File: config.mk
export PLATFORM = asap7
export DESIGN_NAME = alu_muldiv_seq_flat
export DESIGN_NICKNAME = d
export VERILOG_FILES = /design/src/rtl/alu_muldiv_seq_if.sv /design/src/rtl/alu_muldiv_seq.sv /design/src/flat_wrapper.sv
export SDC_FILE = /design/constraint.sdc
export NUM_CORES = 1
export LEC_CHECK = 0
export ABC_AREA = 1
export BUFFER_PORTS_ARGS = -buffer_cell BUFx2_ASAP7_75t_R
export CORE_MARGIN = 1
export CORE_UTILIZATION = 58
export CORNER = TC
export DETAILED_ROUTE_END_ITERATION = 7
export PLACE_DENSITY_LB_ADDON = 0.3
export SLEW_MARGIN = 30
export SYNTH_ARGS = -nofsm -noshare
export SYNTH_HDL_FRONTEND = slang
export SYNTH_SLANG_ARGS = --single-unit
File: constraint.sdc
# times in ps, capacitances in fF
create_clock -name clk -period 370 [get_ports clk]
set_input_delay 37 -clock clk [delete_from_list [all_inputs] [get_ports clk]]
set_output_delay 37 -clock clk [all_outputs]
set_load 5 [all_outputs]
File: src/rtl/alu_muldiv_seq_if.sv
// Request/result and ALU-drive bundle for the multiply/divide sequencer.
// Single-cycle signal grouping only, so it adds no latency.
// No backpressure: start is a pulse that the sequencer samples only when idle.
//
// master : requester plus the ALU (drives start/op/opa/opb and alu_Out/alu_Ofl)
// slave  : the sequencer (drives busy/done/results and all ALU control/operands)
interface alu_muldiv_seq_if #(
  parameter int WIDTH = 16
);
  logic             start;
  logic             op;
  logic [WIDTH-1:0] opa;
  logic [WIDTH-1:0] opb;
  logic             busy;
  logic             done;
  logic [WIDTH-1:0] result_hi;
  logic [WIDTH-1:0] result_lo;
  logic             div_by_zero;
  logic [WIDTH-1:0] alu_InA;
  logic [WIDTH-1:0] alu_InB;
  logic             alu_Cin;
  logic [2:0]       alu_Oper;
  logic             alu_invA;
  logic             alu_invB;
  logic             alu_sign;
  logic [WIDTH-1:0] alu_Out;
  logic             alu_Ofl;

  modport master (
    output start, op, opa, opb, alu_Out, alu_Ofl,
    input  busy, done, result_hi, result_lo, div_by_zero,
    input  alu_InA, alu_InB, alu_Cin, alu_Oper, alu_invA, alu_invB, alu_sign
  );

  modport slave (
    input  start, op, opa, opb, alu_Out, alu_Ofl,
    output busy, done, result_hi, result_lo, div_by_zero,
    output alu_InA, alu_InB, alu_Cin, alu_Oper, alu_invA, alu_invB, alu_sign
  );
endinterface

File: src/rtl/alu_muldiv_seq.sv
// Unsigned 16x16 shift-add multiply / 16/16 restoring divide reusing the shared ALU adder.
// Latency: start to done 17 cycles (16 RUN + 1 DONE); divide by zero 1 cycle.
// No backpressure or queuing: start is ignored outside IDLE; results hold until next accepted start.
//
// Ports: clk, rst_n (async active-low); bus (slave modport) carries start/op/opa/opb,
// busy/done/result_hi/result_lo/div_by_zero, and the ALU operand/control outputs with
// alu_Out/alu_Ofl coming back from the ALU.
module alu_muldiv_seq #(
  parameter int WIDTH = 16,
  parameter int CNT_W = 4
) (
  input logic              clk,
  input logic              rst_n,
  alu_muldiv_seq_if.slave  bus
);

  typedef enum logic [1:0] {
    IDLE = 2'd0,
    RUN  = 2'd1,
    DONE = 2'd2
  } state_t;

  state_t             state_q;
  state_t             state_d;

  logic [WIDTH-1:0]   a_q;      // partial product high half / partial remainder
  logic [WIDTH-1:0]   q_q;      // multiplier shifting out / quotient shifting in
  logic [WIDTH-1:0]   m_q;      // multiplicand / divisor
  logic               op_q;
  logic [CNT_W-1:0]   cnt_q;
  logic [WIDTH-1:0]   res_hi_q;
  logic [WIDTH-1:0]   res_lo_q;
  logic               dbz_q;

  logic               start_div0;
  logic               last_iter;
  logic [WIDTH-1:0]   div_r;
  logic               div_accept;
  logic [WIDTH-1:0]   a_nxt;
  logic [WIDTH-1:0]   q_nxt;

  assign start_div0 = bus.start && bus.op && (bus.opb == '0);
  assign last_iter  = (cnt_q == '1);

  // Divide: shift one dividend bit into the remainder. The bit shifted out of
  // A (r16) means R already exceeds any 16-bit divisor, so subtraction is
  // accepted regardless of the adder carry.
  assign div_r      = {a_q[WIDTH-2:0], q_q[WIDTH-1]};
  assign div_accept = a_q[WIDTH-1] | bus.alu_Ofl;

  always_comb begin
    a_nxt = a_q;
    q_nxt = q_q;
    if (op_q) begin
      if (div_accept) begin
        a_nxt = bus.alu_Out;
        q_nxt = {q_q[WIDTH-2:0], 1'b1};
      end else begin
        a_nxt = div_r;
        q_nxt = {q_q[WIDTH-2:0], 1'b0};
      end
    end else begin
      // Multiply: the adder carry becomes the new MSB of the 33-bit {C,A,Q} shift.
      if (q_q[0]) begin
        {a_nxt, q_nxt} = {bus.alu_Ofl, bus.alu_Out, q_q[WIDTH-1:1]};
      end else begin
        {a_nxt, q_nxt} = {1'b0, a_q, q_q[WIDTH-1:1]};
      end
    end
  end

  // State register
  always_ff @(posedge clk or negedge rst_n) begin
    if (!rst_n) begin
      state_q <= IDLE;
    end else begin
      state_q <= state_d;
    end
  end

  // Next-state logic
  always_comb begin
    state_d = state_q;
    case (state_q)
      IDLE: begin
        if (bus.start) begin
          state_d = start_div0 ? DONE : RUN;
        end
      end
      RUN: begin
        if (last_iter) begin
          state_d = DONE;
        end
      end
      DONE:    state_d = IDLE;
      default: state_d = IDLE;
    endcase
  end

  // Output logic: the ALU is only driven with live operands while in RUN.
  always_comb begin
    bus.busy     = 1'b0;
    bus.done     = 1'b0;
    bus.alu_InA  = '0;
    bus.alu_InB  = '0;
    bus.alu_Cin  = 1'b0;
    bus.alu_invB = 1'b0;
    case (state_q)
      RUN: begin
        bus.busy    = 1'b1;
        bus.alu_InB = m_q;
        if (op_q) begin
          // R - M computed as R + ~M + 1
          bus.alu_InA  = div_r;
          bus.alu_invB = 1'b1;
          bus.alu_Cin  = 1'b1;
        end else begin
          bus.alu_InA  = a_q;
        end
      end
      DONE:    bus.done = 1'b1;
      default: ;
    endcase
  end

  assign bus.alu_Oper    = 3'b100;
  assign bus.alu_invA    = 1'b0;
  assign bus.alu_sign    = 1'b0;
  assign bus.result_hi   = res_hi_q;
  assign bus.result_lo   = res_lo_q;
  assign bus.div_by_zero = dbz_q;

  // Datapath and result registers
  always_ff @(posedge clk or negedge rst_n) begin
    if (!rst_n) begin
      a_q      <= '0;
      q_q      <= '0;
      m_q      <= '0;
      op_q     <= 1'b0;
      cnt_q    <= '0;
      res_hi_q <= '0;
      res_lo_q <= '0;
      dbz_q    <= 1'b0;
    end else begin
      case (state_q)
        IDLE: begin
          if (bus.start) begin
            if (start_div0) begin
              res_lo_q <= '1;
              res_hi_q <= bus.opa;
              dbz_q    <= 1'b1;
            end else begin
              a_q   <= '0;
              q_q   <= bus.opa;
              m_q   <= bus.opb;
              op_q  <= bus.op;
              cnt_q <= '0;
              dbz_q <= 1'b0;
            end
          end
        end
        RUN: begin
          a_q   <= a_nxt;
          q_q   <= q_nxt;
          cnt_q <= cnt_q + CNT_W'(1);
          if (last_iter) begin
            res_hi_q <= a_nxt;
            res_lo_q <= q_nxt;
          end
        end
        default: ;
      endcase
    end
  end

endmodule

File: src/flat_wrapper.sv
// flat-port wrapper written by rule: the top's interface ports become plain ports
module alu_muldiv_seq_flat 
#(
  parameter int WIDTH = 16,
  parameter int CNT_W = 4
)
  (clk, rst_n, bus_start, bus_op, bus_opa, bus_opb, bus_alu_Out, bus_alu_Ofl, bus_busy, bus_done, bus_result_hi, bus_result_lo, bus_div_by_zero, bus_alu_InA, bus_alu_InB, bus_alu_Cin, bus_alu_Oper, bus_alu_invA, bus_alu_invB, bus_alu_sign);
  alu_muldiv_seq_if #(.WIDTH(WIDTH)) bus_i ();
  input logic clk;
  input logic rst_n;
  input wire logic [$bits(bus_i.start)-1:0] bus_start;
  input wire logic [$bits(bus_i.op)-1:0] bus_op;
  input wire logic [$bits(bus_i.opa)-1:0] bus_opa;
  input wire logic [$bits(bus_i.opb)-1:0] bus_opb;
  input wire logic [$bits(bus_i.alu_Out)-1:0] bus_alu_Out;
  input wire logic [$bits(bus_i.alu_Ofl)-1:0] bus_alu_Ofl;
  output wire logic [$bits(bus_i.busy)-1:0] bus_busy;
  output wire logic [$bits(bus_i.done)-1:0] bus_done;
  output wire logic [$bits(bus_i.result_hi)-1:0] bus_result_hi;
  output wire logic [$bits(bus_i.result_lo)-1:0] bus_result_lo;
  output wire logic [$bits(bus_i.div_by_zero)-1:0] bus_div_by_zero;
  output wire logic [$bits(bus_i.alu_InA)-1:0] bus_alu_InA;
  output wire logic [$bits(bus_i.alu_InB)-1:0] bus_alu_InB;
  output wire logic [$bits(bus_i.alu_Cin)-1:0] bus_alu_Cin;
  output wire logic [$bits(bus_i.alu_Oper)-1:0] bus_alu_Oper;
  output wire logic [$bits(bus_i.alu_invA)-1:0] bus_alu_invA;
  output wire logic [$bits(bus_i.alu_invB)-1:0] bus_alu_invB;
  output wire logic [$bits(bus_i.alu_sign)-1:0] bus_alu_sign;
  assign bus_i.start = bus_start;
  assign bus_i.op = bus_op;
  assign bus_i.opa = bus_opa;
  assign bus_i.opb = bus_opb;
  assign bus_i.alu_Out = bus_alu_Out;
  assign bus_i.alu_Ofl = bus_alu_Ofl;
  assign bus_busy = bus_i.busy;
  assign bus_done = bus_i.done;
  assign bus_result_hi = bus_i.result_hi;
  assign bus_result_lo = bus_i.result_lo;
  assign bus_div_by_zero = bus_i.div_by_zero;
  assign bus_alu_InA = bus_i.alu_InA;
  assign bus_alu_InB = bus_i.alu_InB;
  assign bus_alu_Cin = bus_i.alu_Cin;
  assign bus_alu_Oper = bus_i.alu_Oper;
  assign bus_alu_invA = bus_i.alu_invA;
  assign bus_alu_invB = bus_i.alu_invB;
  assign bus_alu_sign = bus_i.alu_sign;
  alu_muldiv_seq #(.WIDTH(WIDTH), .CNT_W(CNT_W)) u_core (.clk(clk), .rst_n(rst_n), .bus(bus_i));
endmodule
==> impl_results.html, run 1 <==
<table>
<tr><th>Metric</th><th>Value</th></tr>
<tr><th colspan="2">Place</th></tr>
<tr><td>Number of buffers inserted by port buffering</td><td>121</td></tr>
<tr><td>DP Area</td><td>107 um^2</td></tr>
<tr><td>Half-perimeter wire length after placement</td><td>1410 um</td></tr>
<tr><td>Placer congestion estimate</td><td>0.562</td></tr>
<tr><th colspan="2">Timing</th></tr>
<tr><td>Transition at the pin with the smallest max-transition slack</td><td>191 ps</td></tr>
<tr><td>Number of failing hold endpoints at the final stage</td><td>0</td></tr>
<tr><td>Crit path time final</td><td>355 ps</td></tr>
<tr><td>Share of the clock period used by the worst path</td><td>96.0%</td></tr>
<tr><td>Total negative slack for setup checks</td><td>0 ps</td></tr>
<tr><td>Number of endpoints failing setup at the final stage</td><td>0</td></tr>
<tr><td>Worst setup skew after layout</td><td>4.21 ps</td></tr>
<tr><td>Max Clock Freq</td><td>2.81 GHz</td></tr>
<tr><td>Pins over their slew limit</td><td>0</td></tr>
<tr><td>Setup repair after global routing missed its margin</td><td>no</td></tr>
<tr><td>Headroom to the max-slew limit</td><td>40.4%</td></tr>
<tr><th colspan="2">Route</th></tr>
<tr><td>Remaining DRCs</td><td>0</td></tr>
<tr><td>Wirelength, routed</td><td>1920 um</td></tr>
<tr><td>Wire length per cell after detailed routing</td><td>1.81 um</td></tr>
<tr><td>Detail-routed via count per cell</td><td>6.66</td></tr>
<tr><td>Number of detailed-routing iterations run before antenna repair</td><td>4</td></tr>
<tr><td>Via Count</td><td>7039</td></tr>
<tr><td>Routed Antenna Nets</td><td>0</td></tr>
<tr><td>Iteration-0 DRC Markers</td><td>177</td></tr>
<tr><th colspan="2">Global routing</th></tr>
<tr><td>First-pass GRT wire length</td><td>3130 um</td></tr>
<tr><td>All-layer global routing usage</td><td>11.2%</td></tr>
<tr><td>Pin count of the biggest net entering global routing</td><td>57</td></tr>
<tr><td>Vias in the first global route</td><td>6464</td></tr>
<tr><td>Overflow left after global routing</td><td>0</td></tr>
<tr><th colspan="2">Cells and area</th></tr>
<tr><td>Count of fill cells added during filler insertion</td><td>937</td></tr>
<tr><td>Synth-to-Final Area Change</td><td>16.2%</td></tr>
<tr><td>Fraction of layout cells with a size suffix above 1</td><td>26.3%</td></tr>
<tr><td>Non-Filler Cell Area, Final</td><td>110 um^2</td></tr>
<tr><td>Area of the multi-input gates</td><td>50.0 um^2</td></tr>
<tr><td>Sequential cell area</td><td>33.4 um^2</td></tr>
<tr><td>Layout net count</td><td>1011</td></tr>
<tr><td>Ant diodes</td><td>0</td></tr>
<tr><th colspan="2">Setup path</th></tr>
<tr><td>Largest driver fanout on the critical path</td><td>29</td></tr>
<tr><td>Sort of element at the end of the critical path</td><td>output pin</td></tr>
<tr><td>Critical path class</td><td>flip-flop to output pin</td></tr>
<tr><td>Launch point of the worst path</td><td>u_core.state_q[0]</td></tr>
<tr><td>Terminus of the critical flop-to-flop path</td><td>u_core.bus.result_lo[4]</td></tr>
<tr><td>Data required time at the worst endpoint</td><td>333 ps</td></tr>
<tr><td>Arrival time of data at the critical path endpoint</td><td>318 ps</td></tr>
<tr><td>Reg-to-reg setup timing slack</td><td>40 ps</td></tr>
<tr><td>Worst-case reg-to-reg path depth</td><td>7</td></tr>
<tr><td>Startpoint of the worst register-to-register path</td><td>u_core.cnt_q[0]</td></tr>
<tr><td>Worst Setup Start Kind</td><td>flip-flop</td></tr>
<tr><th colspan="2">Die</th></tr>
<tr><td>Die Span X</td><td>14.8 um</td></tr>
<tr><td>Initial standard-cell utilization of the core</td><td>58.6%</td></tr>
<tr><td>Std cell rows</td><td>47</td></tr>
<tr><td>Area of the core region</td><td>162 um^2</td></tr>
<tr><td>Io pins</td><td>127</td></tr>
<tr><td>Vertical die dimension</td><td>14.8 um</td></tr>
<tr><td>Floorplan die area</td><td>219 um^2</td></tr>
<tr><th colspan="2">Clock network</th></tr>
<tr><td>Level count of the clock H-tree</td><td>3</td></tr>
<tr><td>Number of clock sinks</td><td>88</td></tr>
<tr><td>CTS tree</td><td>done</td></tr>
<tr><td>Post-CTS Setup Bufs</td><td>0</td></tr>
<tr><td>Clk root buf</td><td>BUFx4</td></tr>
<tr><td>Clk slew on worst S/H paths</td><td>25 ps</td></tr>
<tr><td>Clock latency reported for the late side of the worst-skew pair</td><td>66 ps</td></tr>
<tr><td>Cts bufs inserted</td><td>9</td></tr>
<tr><td>CTS max path bufs</td><td>2</td></tr>
<tr><th colspan="2">Pwr</th></tr>
<tr><td>Lkg Pwr</td><td>71.5 nW</td></tr>
<tr><td>Power per cell area</td><td>20800 nW/um^2</td></tr>
<tr><td>Largest vdd supply drop</td><td>7.27 mV</td></tr>
<tr><td>Total chip power</td><td>2.29 mW</td></tr>
<tr><th colspan="2">Logic synthesis</th></tr>
<tr><td>Synth warn</td><td>1</td></tr>
<tr><td>Mean instance size in the synthesized netlist</td><td>0.125 um^2</td></tr>
<tr><td>Post-synthesis instance area</td><td>94.8 um^2</td></tr>
<tr><td>Sequential fraction of the synthesis area</td><td>35.2%</td></tr>
<tr><td>Top FF cell, synth</td><td>DFFASRHQNx1</td></tr>
<tr><td>Post-synthesis async set-or-reset flop share</td><td>100%</td></tr>
<tr><td>Synthesized instance count</td><td>760</td></tr>
<tr><td>Cell variety after synth</td><td>31</td></tr>
<tr><td>Number of synthesized register bits</td><td>88</td></tr>
<tr><th colspan="2">Job</th></tr>
<tr><td>Count of max-cap constraint violations</td><td>0</td></tr>
<tr><th colspan="2">Min path</th></tr>
<tr><td>Hold crit path type</td><td>input port to asynchronous set/reset pin</td></tr>
<tr><th colspan="2">Outcome</th></tr>
<tr><td>Outcome</td><td>finished, final reports clean</td></tr>
</table>
[Yosys cell counts (7+ instances only)]
cell type	number	area, um^2
INVx1	136	5.95
OAI21x1	119	13.9
DFFASRHQNx1	88	33.4
NAND2x1	62	5.42
NOR2x1	61	5.34
AO21x1	51	4.46
BUFx2	41	2.99
AOI21x1	34	3.97
AND2x2	33	2.89
OA21x2	33	3.37
AND3x1	17	1.49
NAND3x1	17	2.73
NOR3x1	17	2.73
OAI22x1	15	2.19
BUFx3	7	0.612
[critical path: stages (launching register included)]
cell,delay [ps]
DFFASRHQNx1,78
NOR2x2,27
BUFx4f,45
OA21x2,36
OA21x2,22
BUFx2,27
[sequential cells by signal (all words and copies together), names as in the netlist]
| register | flops |
|---|---|
| u_core.bus.result_lo | 16 |
| u_core.q_q | 16 |
| u_core.bus.result_hi | 16 |
| u_core.bus.div_by_zero | 1 |
| u_core.cnt_q | 4 |
| u_core.m_q | 16 |
| u_core.state_q | 2 |
| u_core.op_q | 1 |
| u_core.a_q | 16 |
[routing by layer]
metal / global-route usage [%] / routed length [um]
M3: 21.5 / 927
M7: 0 / 0
M4: 2.86 / 210
M2: 27.1 / 698
M5: 3.44 / 80
M6: 0 / 0
[layout by cell type (no fill, tap or decap), drive strengths merged]
cell,n
BUF,169
TIELO,4
OA21,33
NAND3,18
NOR3,17
OAI21,119
OR3,1
INV,143
TIEHI,89
AOI21,34
AO21,52
OR2,1
AND2,34
NOR2,65
NAND2,64
AND3,17
OAI22,15
DFFASRHQN,88
[kinds of logic after synthesis]
group	synth area share [%]
flops	35.2
simple gates	23.3
buf+inv	12.0
compound gates	29.5
other cells	0.0923
[power by group]
| group | total (mW) | internal, mW | switching, mW |
|---|---|---|---|
| Combinational | 1.59 | 0.549 | 1.04 |
| Clock | 0.186 | 0.0907 | 0.0948 |
| Sequential | 0.518 | 0.447 | 0.0710 |
| Total | 2.29 | 1.09 | 1.21 |
[how the worst max path moves through the flow]
stage	endpoint	slack, ps
5_1_grt	bus_alu_InA[0]	7
3_3_place_gp	u_core.bus.result_lo[5]	51
4_1_cts	bus_alu_InA[0]	7
6_report	bus_alu_InA[3]	15
3_5_place_dp	u_core.bus.result_lo[2]	43
2_1_floorplan	bus_alu_InB[6]	91
[what timing repair did]
item / 4_1_cts / 5_1_grt
hold endpoints to repair: 23 / 0
gates resized for setup: 0 / 2
hold buffers: 17 / 0
endpoints found under the setup margin: 0 / 4
[stage by stage]
step	worst slack (ps)	util, %	hold WS [ps]	std cells
after floorplan	90.8	-	15.8	851
after global placement	50.6	66.2	55.8	1024
after detailed placement	43.0	66.2	56.4	1024
after CTS	6.81	68.1	2.95	1057
after global routing	7.08	68.2	0.351	1057
final	14.7	68.2	4.84	1057
[layout make-up]
class                      instances  share of cell area [%]
timing repair buffer             154                    10.6
clock buffer                      15                    1.65
tie                               93                    3.69
multi-input combinational        470                    45.4
tap                               94                    2.49
clock inverter                     1                  0.0661
inverter                         142                    5.79
sequential                        88                    30.3
Power figures use the tool's default switching activity.
==> inputs of run 2 (changes only) <==
--- a/config.mk
+++ b/config.mk
@@ -7,8 +7,11 @@
 export LEC_CHECK = 0
 export ABC_AREA = 1
 export BUFFER_PORTS_ARGS = -buffer_cell BUFx2_ASAP7_75t_R
+export CAP_MARGIN = 0
+export CELL_PAD_IN_SITES_DETAIL_PLACEMENT = 1
+export CELL_PAD_IN_SITES_GLOBAL_PLACEMENT = 1
 export CORE_MARGIN = 1
-export CORE_UTILIZATION = 58
+export CORE_UTILIZATION = 45
 export CORNER = TC
 export DETAILED_ROUTE_END_ITERATION = 7
 export PLACE_DENSITY_LB_ADDON = 0.3
==> run 2 against run 1 <==
Against the previous run: power fell by 0.32%; cell area increased by 0.16%; sequential share of layout area barely moved; non-clock buffer count grew 2; core utilization shrank 15 points; critical path type unchanged; setup slack worse by 13 ps; fmax is 3.6% lower; sequential power hardly changed; critical path depth is the same; flip-flop and latch count stayed put; largest cell class unchanged; count of clock-buffer cells in the layout down 5; final cell count grew 1.3%.
==> impl_results.html, run 2 (same netlist as run 1, synthesis figures left out) <==
<table>
<tr><th>Metric</th><th>Value</th></tr>
<tr><th colspan="2">Pwr</th></tr>
<tr><td>Lkg Pwr</td><td>71.1 nW</td></tr>
<tr><td>Largest vdd supply drop</td><td>6.83 mV</td></tr>
<tr><td>Power per cell area</td><td>20700 nW/um^2</td></tr>
<tr><th colspan="2">Timing</th></tr>
<tr><td>Number of failing hold endpoints at the final stage</td><td>0</td></tr>
<tr><td>Transition at the pin with the smallest max-transition slack</td><td>181 ps</td></tr>
<tr><td>Number of endpoints failing setup at the final stage</td><td>0</td></tr>
<tr><td>Max Clock Freq</td><td>2.71 GHz</td></tr>
<tr><td>Crit path time final</td><td>369 ps</td></tr>
<tr><td>Minimum setup slack in the final design</td><td>1.41 ps</td></tr>
<tr><td>Setup repair after global routing missed its margin</td><td>yes</td></tr>
<tr><td>Share of the clock period used by the worst path</td><td>99.6%</td></tr>
<tr><td>Headroom to the max-slew limit</td><td>43.5%</td></tr>
<tr><td>Pins over their slew limit</td><td>0</td></tr>
<tr><td>Worst setup skew after layout</td><td>4.91 ps</td></tr>
<tr><td>Final hold slack</td><td>2.64 ps</td></tr>
<tr><th colspan="2">Global routing</th></tr>
<tr><td>GR Util M2</td><td>23.6%</td></tr>
<tr><td>Busiest grt layer</td><td>M2</td></tr>
<tr><td>Pin count of the biggest net entering global routing</td><td>89</td></tr>
<tr><td>Fraction of M3 tracks used by global routing</td><td>18.8%</td></tr>
<tr><td>First-pass GRT wire length</td><td>3360 um</td></tr>
<tr><td>All-layer global routing usage</td><td>9.64%</td></tr>
<tr><td>Vias in the first global route</td><td>6731</td></tr>
<tr><td>Overflow left after global routing</td><td>0</td></tr>
<tr><td>Routing usage on M4</td><td>1.99%</td></tr>
<tr><th colspan="2">Place</th></tr>
<tr><td>Worst setup slack after placement</td><td>44.4 ps</td></tr>
<tr><td>Placer congestion estimate</td><td>0.533</td></tr>
<tr><td>Half-perimeter wire length after placement</td><td>1530 um</td></tr>
<tr><td>Number of buffers inserted by port buffering</td><td>121</td></tr>
<tr><td>DP Area</td><td>107 um^2</td></tr>
<tr><th colspan="2">Route</th></tr>
<tr><td>Routed Antenna Nets</td><td>0</td></tr>
<tr><td>Wirelength, routed</td><td>2120 um</td></tr>
<tr><td>Detail-routed via count per cell</td><td>6.67</td></tr>
<tr><td>Number of detailed-routing iterations run before antenna repair</td><td>3</td></tr>
<tr><td>Via Count</td><td>7144</td></tr>
<tr><td>Wire length per cell after detailed routing</td><td>1.98 um</td></tr>
<tr><td>Remaining DRCs</td><td>0</td></tr>
<tr><td>Iteration-0 DRC Markers</td><td>68</td></tr>
<tr><th colspan="2">Cells and area</th></tr>
<tr><td>Most common cell after layout, fill and taps aside</td><td>BUFx2</td></tr>
<tr><td>Non-Filler Cell Area, Final</td><td>110 um^2</td></tr>
<tr><td>Synth-to-Final Area Change</td><td>16.4%</td></tr>
<tr><td>Fraction of layout cells with a size suffix above 1</td><td>26.4%</td></tr>
<tr><td>Highest-count cells in the layout ignoring fill and taps</td><td>BUFx2 (139), INVx1 (135), OAI21x1 (119)</td></tr>
<tr><td>Layout net count</td><td>1013</td></tr>
<tr><td>Final core occ</td><td>53.3%</td></tr>
<tr><td>Ant diodes</td><td>0</td></tr>
<tr><th colspan="2">Clock network</th></tr>
<tr><td>Level count of the clock H-tree</td><td>3</td></tr>
<tr><td>Clk slew on worst S/H paths</td><td>29 ps</td></tr>
<tr><td>Clock latency reported for the late side of the worst-skew pair</td><td>66 ps</td></tr>
<tr><td>Cts bufs inserted</td><td>9</td></tr>
<tr><td>Number of clock sinks</td><td>88</td></tr>
<tr><td>Clk root buf</td><td>BUFx4</td></tr>
<tr><td>CTS max path bufs</td><td>2</td></tr>
<tr><td>Post-CTS Setup Bufs</td><td>0</td></tr>
<tr><td>CTS tree</td><td>done</td></tr>
<tr><th colspan="2">Setup path</th></tr>
<tr><td>Worst-case reg-to-reg path depth</td><td>7</td></tr>
<tr><td>Largest driver fanout on the critical path</td><td>33</td></tr>
<tr><td>Data required time at the worst endpoint</td><td>333 ps</td></tr>
<tr><td>Worst Setup Start Kind</td><td>flip-flop</td></tr>
<tr><td>Critical path class</td><td>flip-flop to output pin</td></tr>
<tr><td>Sort of element at the end of the critical path</td><td>output pin</td></tr>
<tr><td>Arrival time of data at the critical path endpoint</td><td>332 ps</td></tr>
<tr><th colspan="2">Die</th></tr>
<tr><td>Area of the core region</td><td>207 um^2</td></tr>
<tr><td>Std cell rows</td><td>53</td></tr>
<tr><td>Floorplan die area</td><td>273 um^2</td></tr>
<tr><td>Io pins</td><td>127</td></tr>
<tr><td>Initial standard-cell utilization of the core</td><td>45.8%</td></tr>
<tr><td>Die Span X</td><td>16.5 um</td></tr>
<tr><td>Vertical die dimension</td><td>16.5 um</td></tr>
<tr><th colspan="2">Min path</th></tr>
<tr><td>Hold crit path type</td><td>input port to asynchronous set/reset pin</td></tr>
<tr><th colspan="2">Outcome</th></tr>
<tr><td>Outcome</td><td>finished, final reports clean</td></tr>
<tr><th colspan="2">Job</th></tr>
<tr><td>Count of max-cap constraint violations</td><td>0</td></tr>
</table>
[run 2: metrics by stage]
| step | std cells | TNS, ps | power [mW] |
|---|---|---|---|
| 6_report | 1071 | 0 | 2.29 |
| 5_1_grt | 1071 | -110 | 2.38 |
| 4_1_cts | 1069 | -1.25 | 2.29 |
| 3_5_place_dp | 1036 | 0 | 2.13 |
| 3_3_place_gp | 1036 | 0 | 2.11 |
| 2_1_floorplan | 851 | 0 | 1.92 |
[run 2: final cells by class]
type / instances / area, um^2
inverters: 142 / 6.39
clock buffers: 10 / 1.09
flip-flops and latches: 88 / 33.4
multi-input cells: 470 / 50.0
repair buffers: 156 / 11.8
tie cells: 93 / 4.07
clock inverters: 6 / 0.525
well taps: 106 / 3.09
fillers: 1578 / 96.7
[run 2: final timing paths]
path	start	endpoint	slack (ps)
max	u_core.state_q[0]	bus_alu_InA[15]	1
min	rst_n	u_core.a_q[8]	3
max reg2reg	u_core.cnt_q[0]	u_core.bus.result_lo[0]	42
min reg2reg	u_core.a_q[0]	u_core.a_q[0]	55
max in group asynchronous	rst_n	u_core.bus.result_lo[7]	307
min in group clk	bus_opb[4]	u_core.m_q[4]	3
[run 2: repair_timing]
| action | in CTS | in global routing |
|---|---|---|
| endpoints found under the hold margin | 18 | 2 |
| endpoints found under the setup margin | 17 | 17 |
| hold buffers | 17 | 2 |
| gates resized for setup | 2 | 2 |
[run 2: critical path, cell delays in order (launching register included)]
cell	delay (ps)
DFFASRHQNx1	80
NOR2x2	25
BUFx4	58
OA21x2	36
OA21x2	22
BUFx2	27
[run 2: metal layers]
metal / part of all wire, % / wire, um
M3: 48 / 1010
M2: 39 / 836
M5: 3.9 / 82
M6: 0 / 0
M4: 8.8 / 187
M7: 0 / 0
[run 2: where the power goes]
part	total, mW	internal (mW)	switching, mW
clock	0.168	0.0611	0.107
combinational	1.60	0.550	1.05
sequential	0.519	0.446	0.0725
==> inputs of run 3 (changes only) <==
--- a/config.mk
+++ b/config.mk
@@ -11,7 +11,7 @@
 export CELL_PAD_IN_SITES_DETAIL_PLACEMENT = 1
 export CELL_PAD_IN_SITES_GLOBAL_PLACEMENT = 1
 export CORE_MARGIN = 1
-export CORE_UTILIZATION = 45
+export CORE_UTILIZATION = 30
 export CORNER = TC
 export DETAILED_ROUTE_END_ITERATION = 7
 export PLACE_DENSITY_LB_ADDON = 0.3
==> constraint.sdc (replaced) <==
# times in ps, capacitances in fF
create_clock -name clk -period 340 [get_ports clk]
set_input_delay 34 -clock clk [delete_from_list [all_inputs] [get_ports clk]]
set_output_delay 34 -clock clk [all_outputs]
set_load 5 [all_outputs]
==> run 3 against run 2 <==
Against the previous run: clock power rose by 14%; worst hold slack better by 0.47 ps; critical path type unchanged; non-clock buffer count is 29 higher; routed wire length up 14%; die area rose by 43%; global-route usage decreased by 2.0 points; flip-flop and latch count did not move; highest routed layer unchanged; final cell count is 4.9% higher; core utilization is 16 points lower; count of clock-buffer cells in the layout unchanged.
==> impl_results.html, run 3 (same netlist as run 1, synthesis figures left out) <==
<table>
<tr><th>Metric</th><th>Value</th></tr>
<tr><th colspan="2">Timing</th></tr>
<tr><td>Share of the clock period used by the worst path</td><td>98.3%</td></tr>
<tr><td>Max Clock Freq</td><td>2.99 GHz</td></tr>
<tr><td>Pins over their slew limit</td><td>0</td></tr>
<tr><td>Crit path time final</td><td>334 ps</td></tr>
<tr><td>Total negative slack for setup checks</td><td>0 ps</td></tr>
<tr><td>Transition at the pin with the smallest max-transition slack</td><td>141 ps</td></tr>
<tr><td>Final hold slack</td><td>3.11 ps</td></tr>
<tr><td>Headroom to the max-slew limit</td><td>56.0%</td></tr>
<tr><td>Number of endpoints failing setup at the final stage</td><td>0</td></tr>
<tr><td>Worst setup skew after layout</td><td>5.35 ps</td></tr>
<tr><td>Setup repair after global routing missed its margin</td><td>no</td></tr>
<tr><td>Number of failing hold endpoints at the final stage</td><td>0</td></tr>
<tr><th colspan="2">Route</th></tr>
<tr><td>Number of detailed-routing iterations run before antenna repair</td><td>4</td></tr>
<tr><td>Remaining DRCs</td><td>0</td></tr>
<tr><td>Detail-routed via count per cell</td><td>6.48</td></tr>
<tr><td>Wirelength, routed</td><td>2400 um</td></tr>
<tr><td>Iteration-0 DRC Markers</td><td>96</td></tr>
<tr><td>Wire length per cell after detailed routing</td><td>2.14 um</td></tr>
<tr><td>Via Count</td><td>7279</td></tr>
<tr><td>Routed Antenna Nets</td><td>0</td></tr>
<tr><th colspan="2">Setup path</th></tr>
<tr><td>Buffers &amp; Inverters on Critical Path</td><td>2</td></tr>
<tr><td>Worst Setup Start Kind</td><td>flip-flop</td></tr>
<tr><td>Cell with the biggest individual delay on the critical path</td><td>DFFASRHQNx1</td></tr>
<tr><td>CP most frequent cell</td><td>OA21x2</td></tr>
<tr><td>Data required time at the worst endpoint</td><td>306 ps</td></tr>
<tr><td>Cell breakdown of the critical path</td><td>BUFx6f, OA21x2, OA21x2, BUFx2</td></tr>
<tr><td>Largest driver fanout on the critical path</td><td>46</td></tr>
<tr><td>Dominant delay contributor by cell family on the critical path</td><td>flip-flops</td></tr>
<tr><td>Sort of element at the end of the critical path</td><td>output pin</td></tr>
<tr><td>Arrival time of data at the critical path endpoint</td><td>300 ps</td></tr>
<tr><td>Critical path class</td><td>flip-flop to output pin</td></tr>
<tr><td>Delay of the slowest cell on the worst path</td><td>80 ps</td></tr>
<tr><th colspan="2">Global routing</th></tr>
<tr><td>All-layer global routing usage</td><td>7.62%</td></tr>
<tr><td>Overflow left after global routing</td><td>0</td></tr>
<tr><td>First-pass GRT wire length</td><td>3720 um</td></tr>
<tr><td>Vias in the first global route</td><td>7042</td></tr>
<tr><td>Pin count of the biggest net entering global routing</td><td>47</td></tr>
<tr><th colspan="2">Job</th></tr>
<tr><td>Count of max-cap constraint violations</td><td>0</td></tr>
<tr><th colspan="2">Clock network</th></tr>
<tr><td>Number of clock sinks</td><td>88</td></tr>
<tr><td>Clock latency reported for the late side of the worst-skew pair</td><td>68 ps</td></tr>
<tr><td>Cts bufs inserted</td><td>9</td></tr>
<tr><td>CTS tree</td><td>done</td></tr>
<tr><td>CTS max path bufs</td><td>2</td></tr>
<tr><td>Clk root buf</td><td>BUFx4</td></tr>
<tr><td>Clk slew on worst S/H paths</td><td>32 ps</td></tr>
<tr><td>Level count of the clock H-tree</td><td>3</td></tr>
<tr><th colspan="2">Die</th></tr>
<tr><td>Initial standard-cell utilization of the core</td><td>30.5%</td></tr>
<tr><td>Vertical die dimension</td><td>19.8 um</td></tr>
<tr><td>Std cell rows</td><td>65</td></tr>
<tr><td>Die Span X</td><td>19.8 um</td></tr>
<tr><td>Area of the core region</td><td>311 um^2</td></tr>
<tr><td>Floorplan die area</td><td>391 um^2</td></tr>
<tr><td>Io pins</td><td>127</td></tr>
<tr><th colspan="2">Place</th></tr>
<tr><td>Half-perimeter wire length after placement</td><td>1750 um</td></tr>
<tr><td>Number of buffers inserted by port buffering</td><td>121</td></tr>
<tr><td>Placer congestion estimate</td><td>0.544</td></tr>
<tr><th colspan="2">Min path</th></tr>
<tr><td>Hold crit path type</td><td>input port to flip-flop</td></tr>
<tr><th colspan="2">Cells and area</th></tr>
<tr><td>Fraction of layout cells with a size suffix above 1</td><td>28.7%</td></tr>
<tr><td>Synth-to-Final Area Change</td><td>20.7%</td></tr>
<tr><td>Highest-count cells in the layout ignoring fill and taps</td><td>BUFx2 (158), INVx1 (134), OAI21x1 (119)</td></tr>
<tr><td>Layout net count</td><td>1042</td></tr>
<tr><td>Ant diodes</td><td>0</td></tr>
<tr><td>Most common cell after layout, fill and taps aside</td><td>BUFx2</td></tr>
<tr><th colspan="2">Pwr</th></tr>
<tr><td>Largest vdd supply drop</td><td>7.04 mV</td></tr>
<tr><td>Power per cell area</td><td>22300 nW/um^2</td></tr>
<tr><td>Lkg Pwr</td><td>74.7 nW</td></tr>
<tr><th colspan="2">Outcome</th></tr>
<tr><td>Outcome</td><td>finished, final reports clean</td></tr>
</table>
run 3: cell types whose count changed in the layout (fill, tap and decap cells not counted), sizes merged:
cell	previous run	this run
INV	148	146
CKINVDC	0	2
BUF	166	195
run 3: layer usage:
layer	part of all wire [%]	global-route usage, %	routed length, um	vias up
M7	0	0	0	-
M4	5.8	1.65	139	101
M5	4.0	2.07	95	0
M3	48	15.3	1150	304
M1	-	-	-	2766
M2	42	18.1	1020	4108
M6	0	0	0	0
run 3: metrics by stage:
step	total power [mW]	util, %	instances	area (um^2)	setup slack (ps)
floorplan	2.09	-	851	98.8	61.2
global placement	2.35	35.0	1065	109	47.6
detailed placement	2.35	35.0	1065	109	38.2
CTS	2.57	36.7	1120	114	0.505
global route	2.67	36.8	1124	114	1.53
finish	2.56	36.8	1124	114	5.61
run 3: worst paths after layout:
check	start	to	slack, ps	cells past startpoint
min in group asynchronous	rst_n	u_core.bus.result_lo[9]	5	3
hold / removal	bus_opa[12]	u_core.bus.result_hi[12]	3	4
max in group asynchronous	rst_n	u_core.bus.result_hi[1]	276	3
setup reg to reg	u_core.cnt_q[0]	u_core.bus.result_lo[0]	35	7
setup / recovery	u_core.op_q	bus_alu_InA[0]	6	4
hold reg to reg	u_core.a_q[0]	u_core.a_q[0]	55	1
run 3: final cells by class:
cell class	count	area, um^2
sequential	88	33.4
timing repair buffer	185	14.6
tie	93	4.07
multi-input combinational	470	50.0
fill	1978	196
inverter	142	6.47
clock inverter	6	1.04
tap	130	3.79
clock buffer	10	1.09
run 3: worst min-delay path, cell delays in order:
cell and delay [ps]:
BUFx2 15, AND2x2 21, AOI21x1 10, OAI21x1 9
run 3: power breakdown:
group	switching, mW	leakage, nW	internal [mW]
Combinational	1.16	57.5	0.633
Clock	0.123	2.07	0.0692
Sequential	0.0857	15.2	0.485
run 3: what timing repair did:
item,CTS,global route
hold buffers,38,0
setup buffers,0,5
gates resized for setup,8,2
gates cloned,1,0
hold endpoints to repair,49,0
endpoints found under the setup margin,19,20
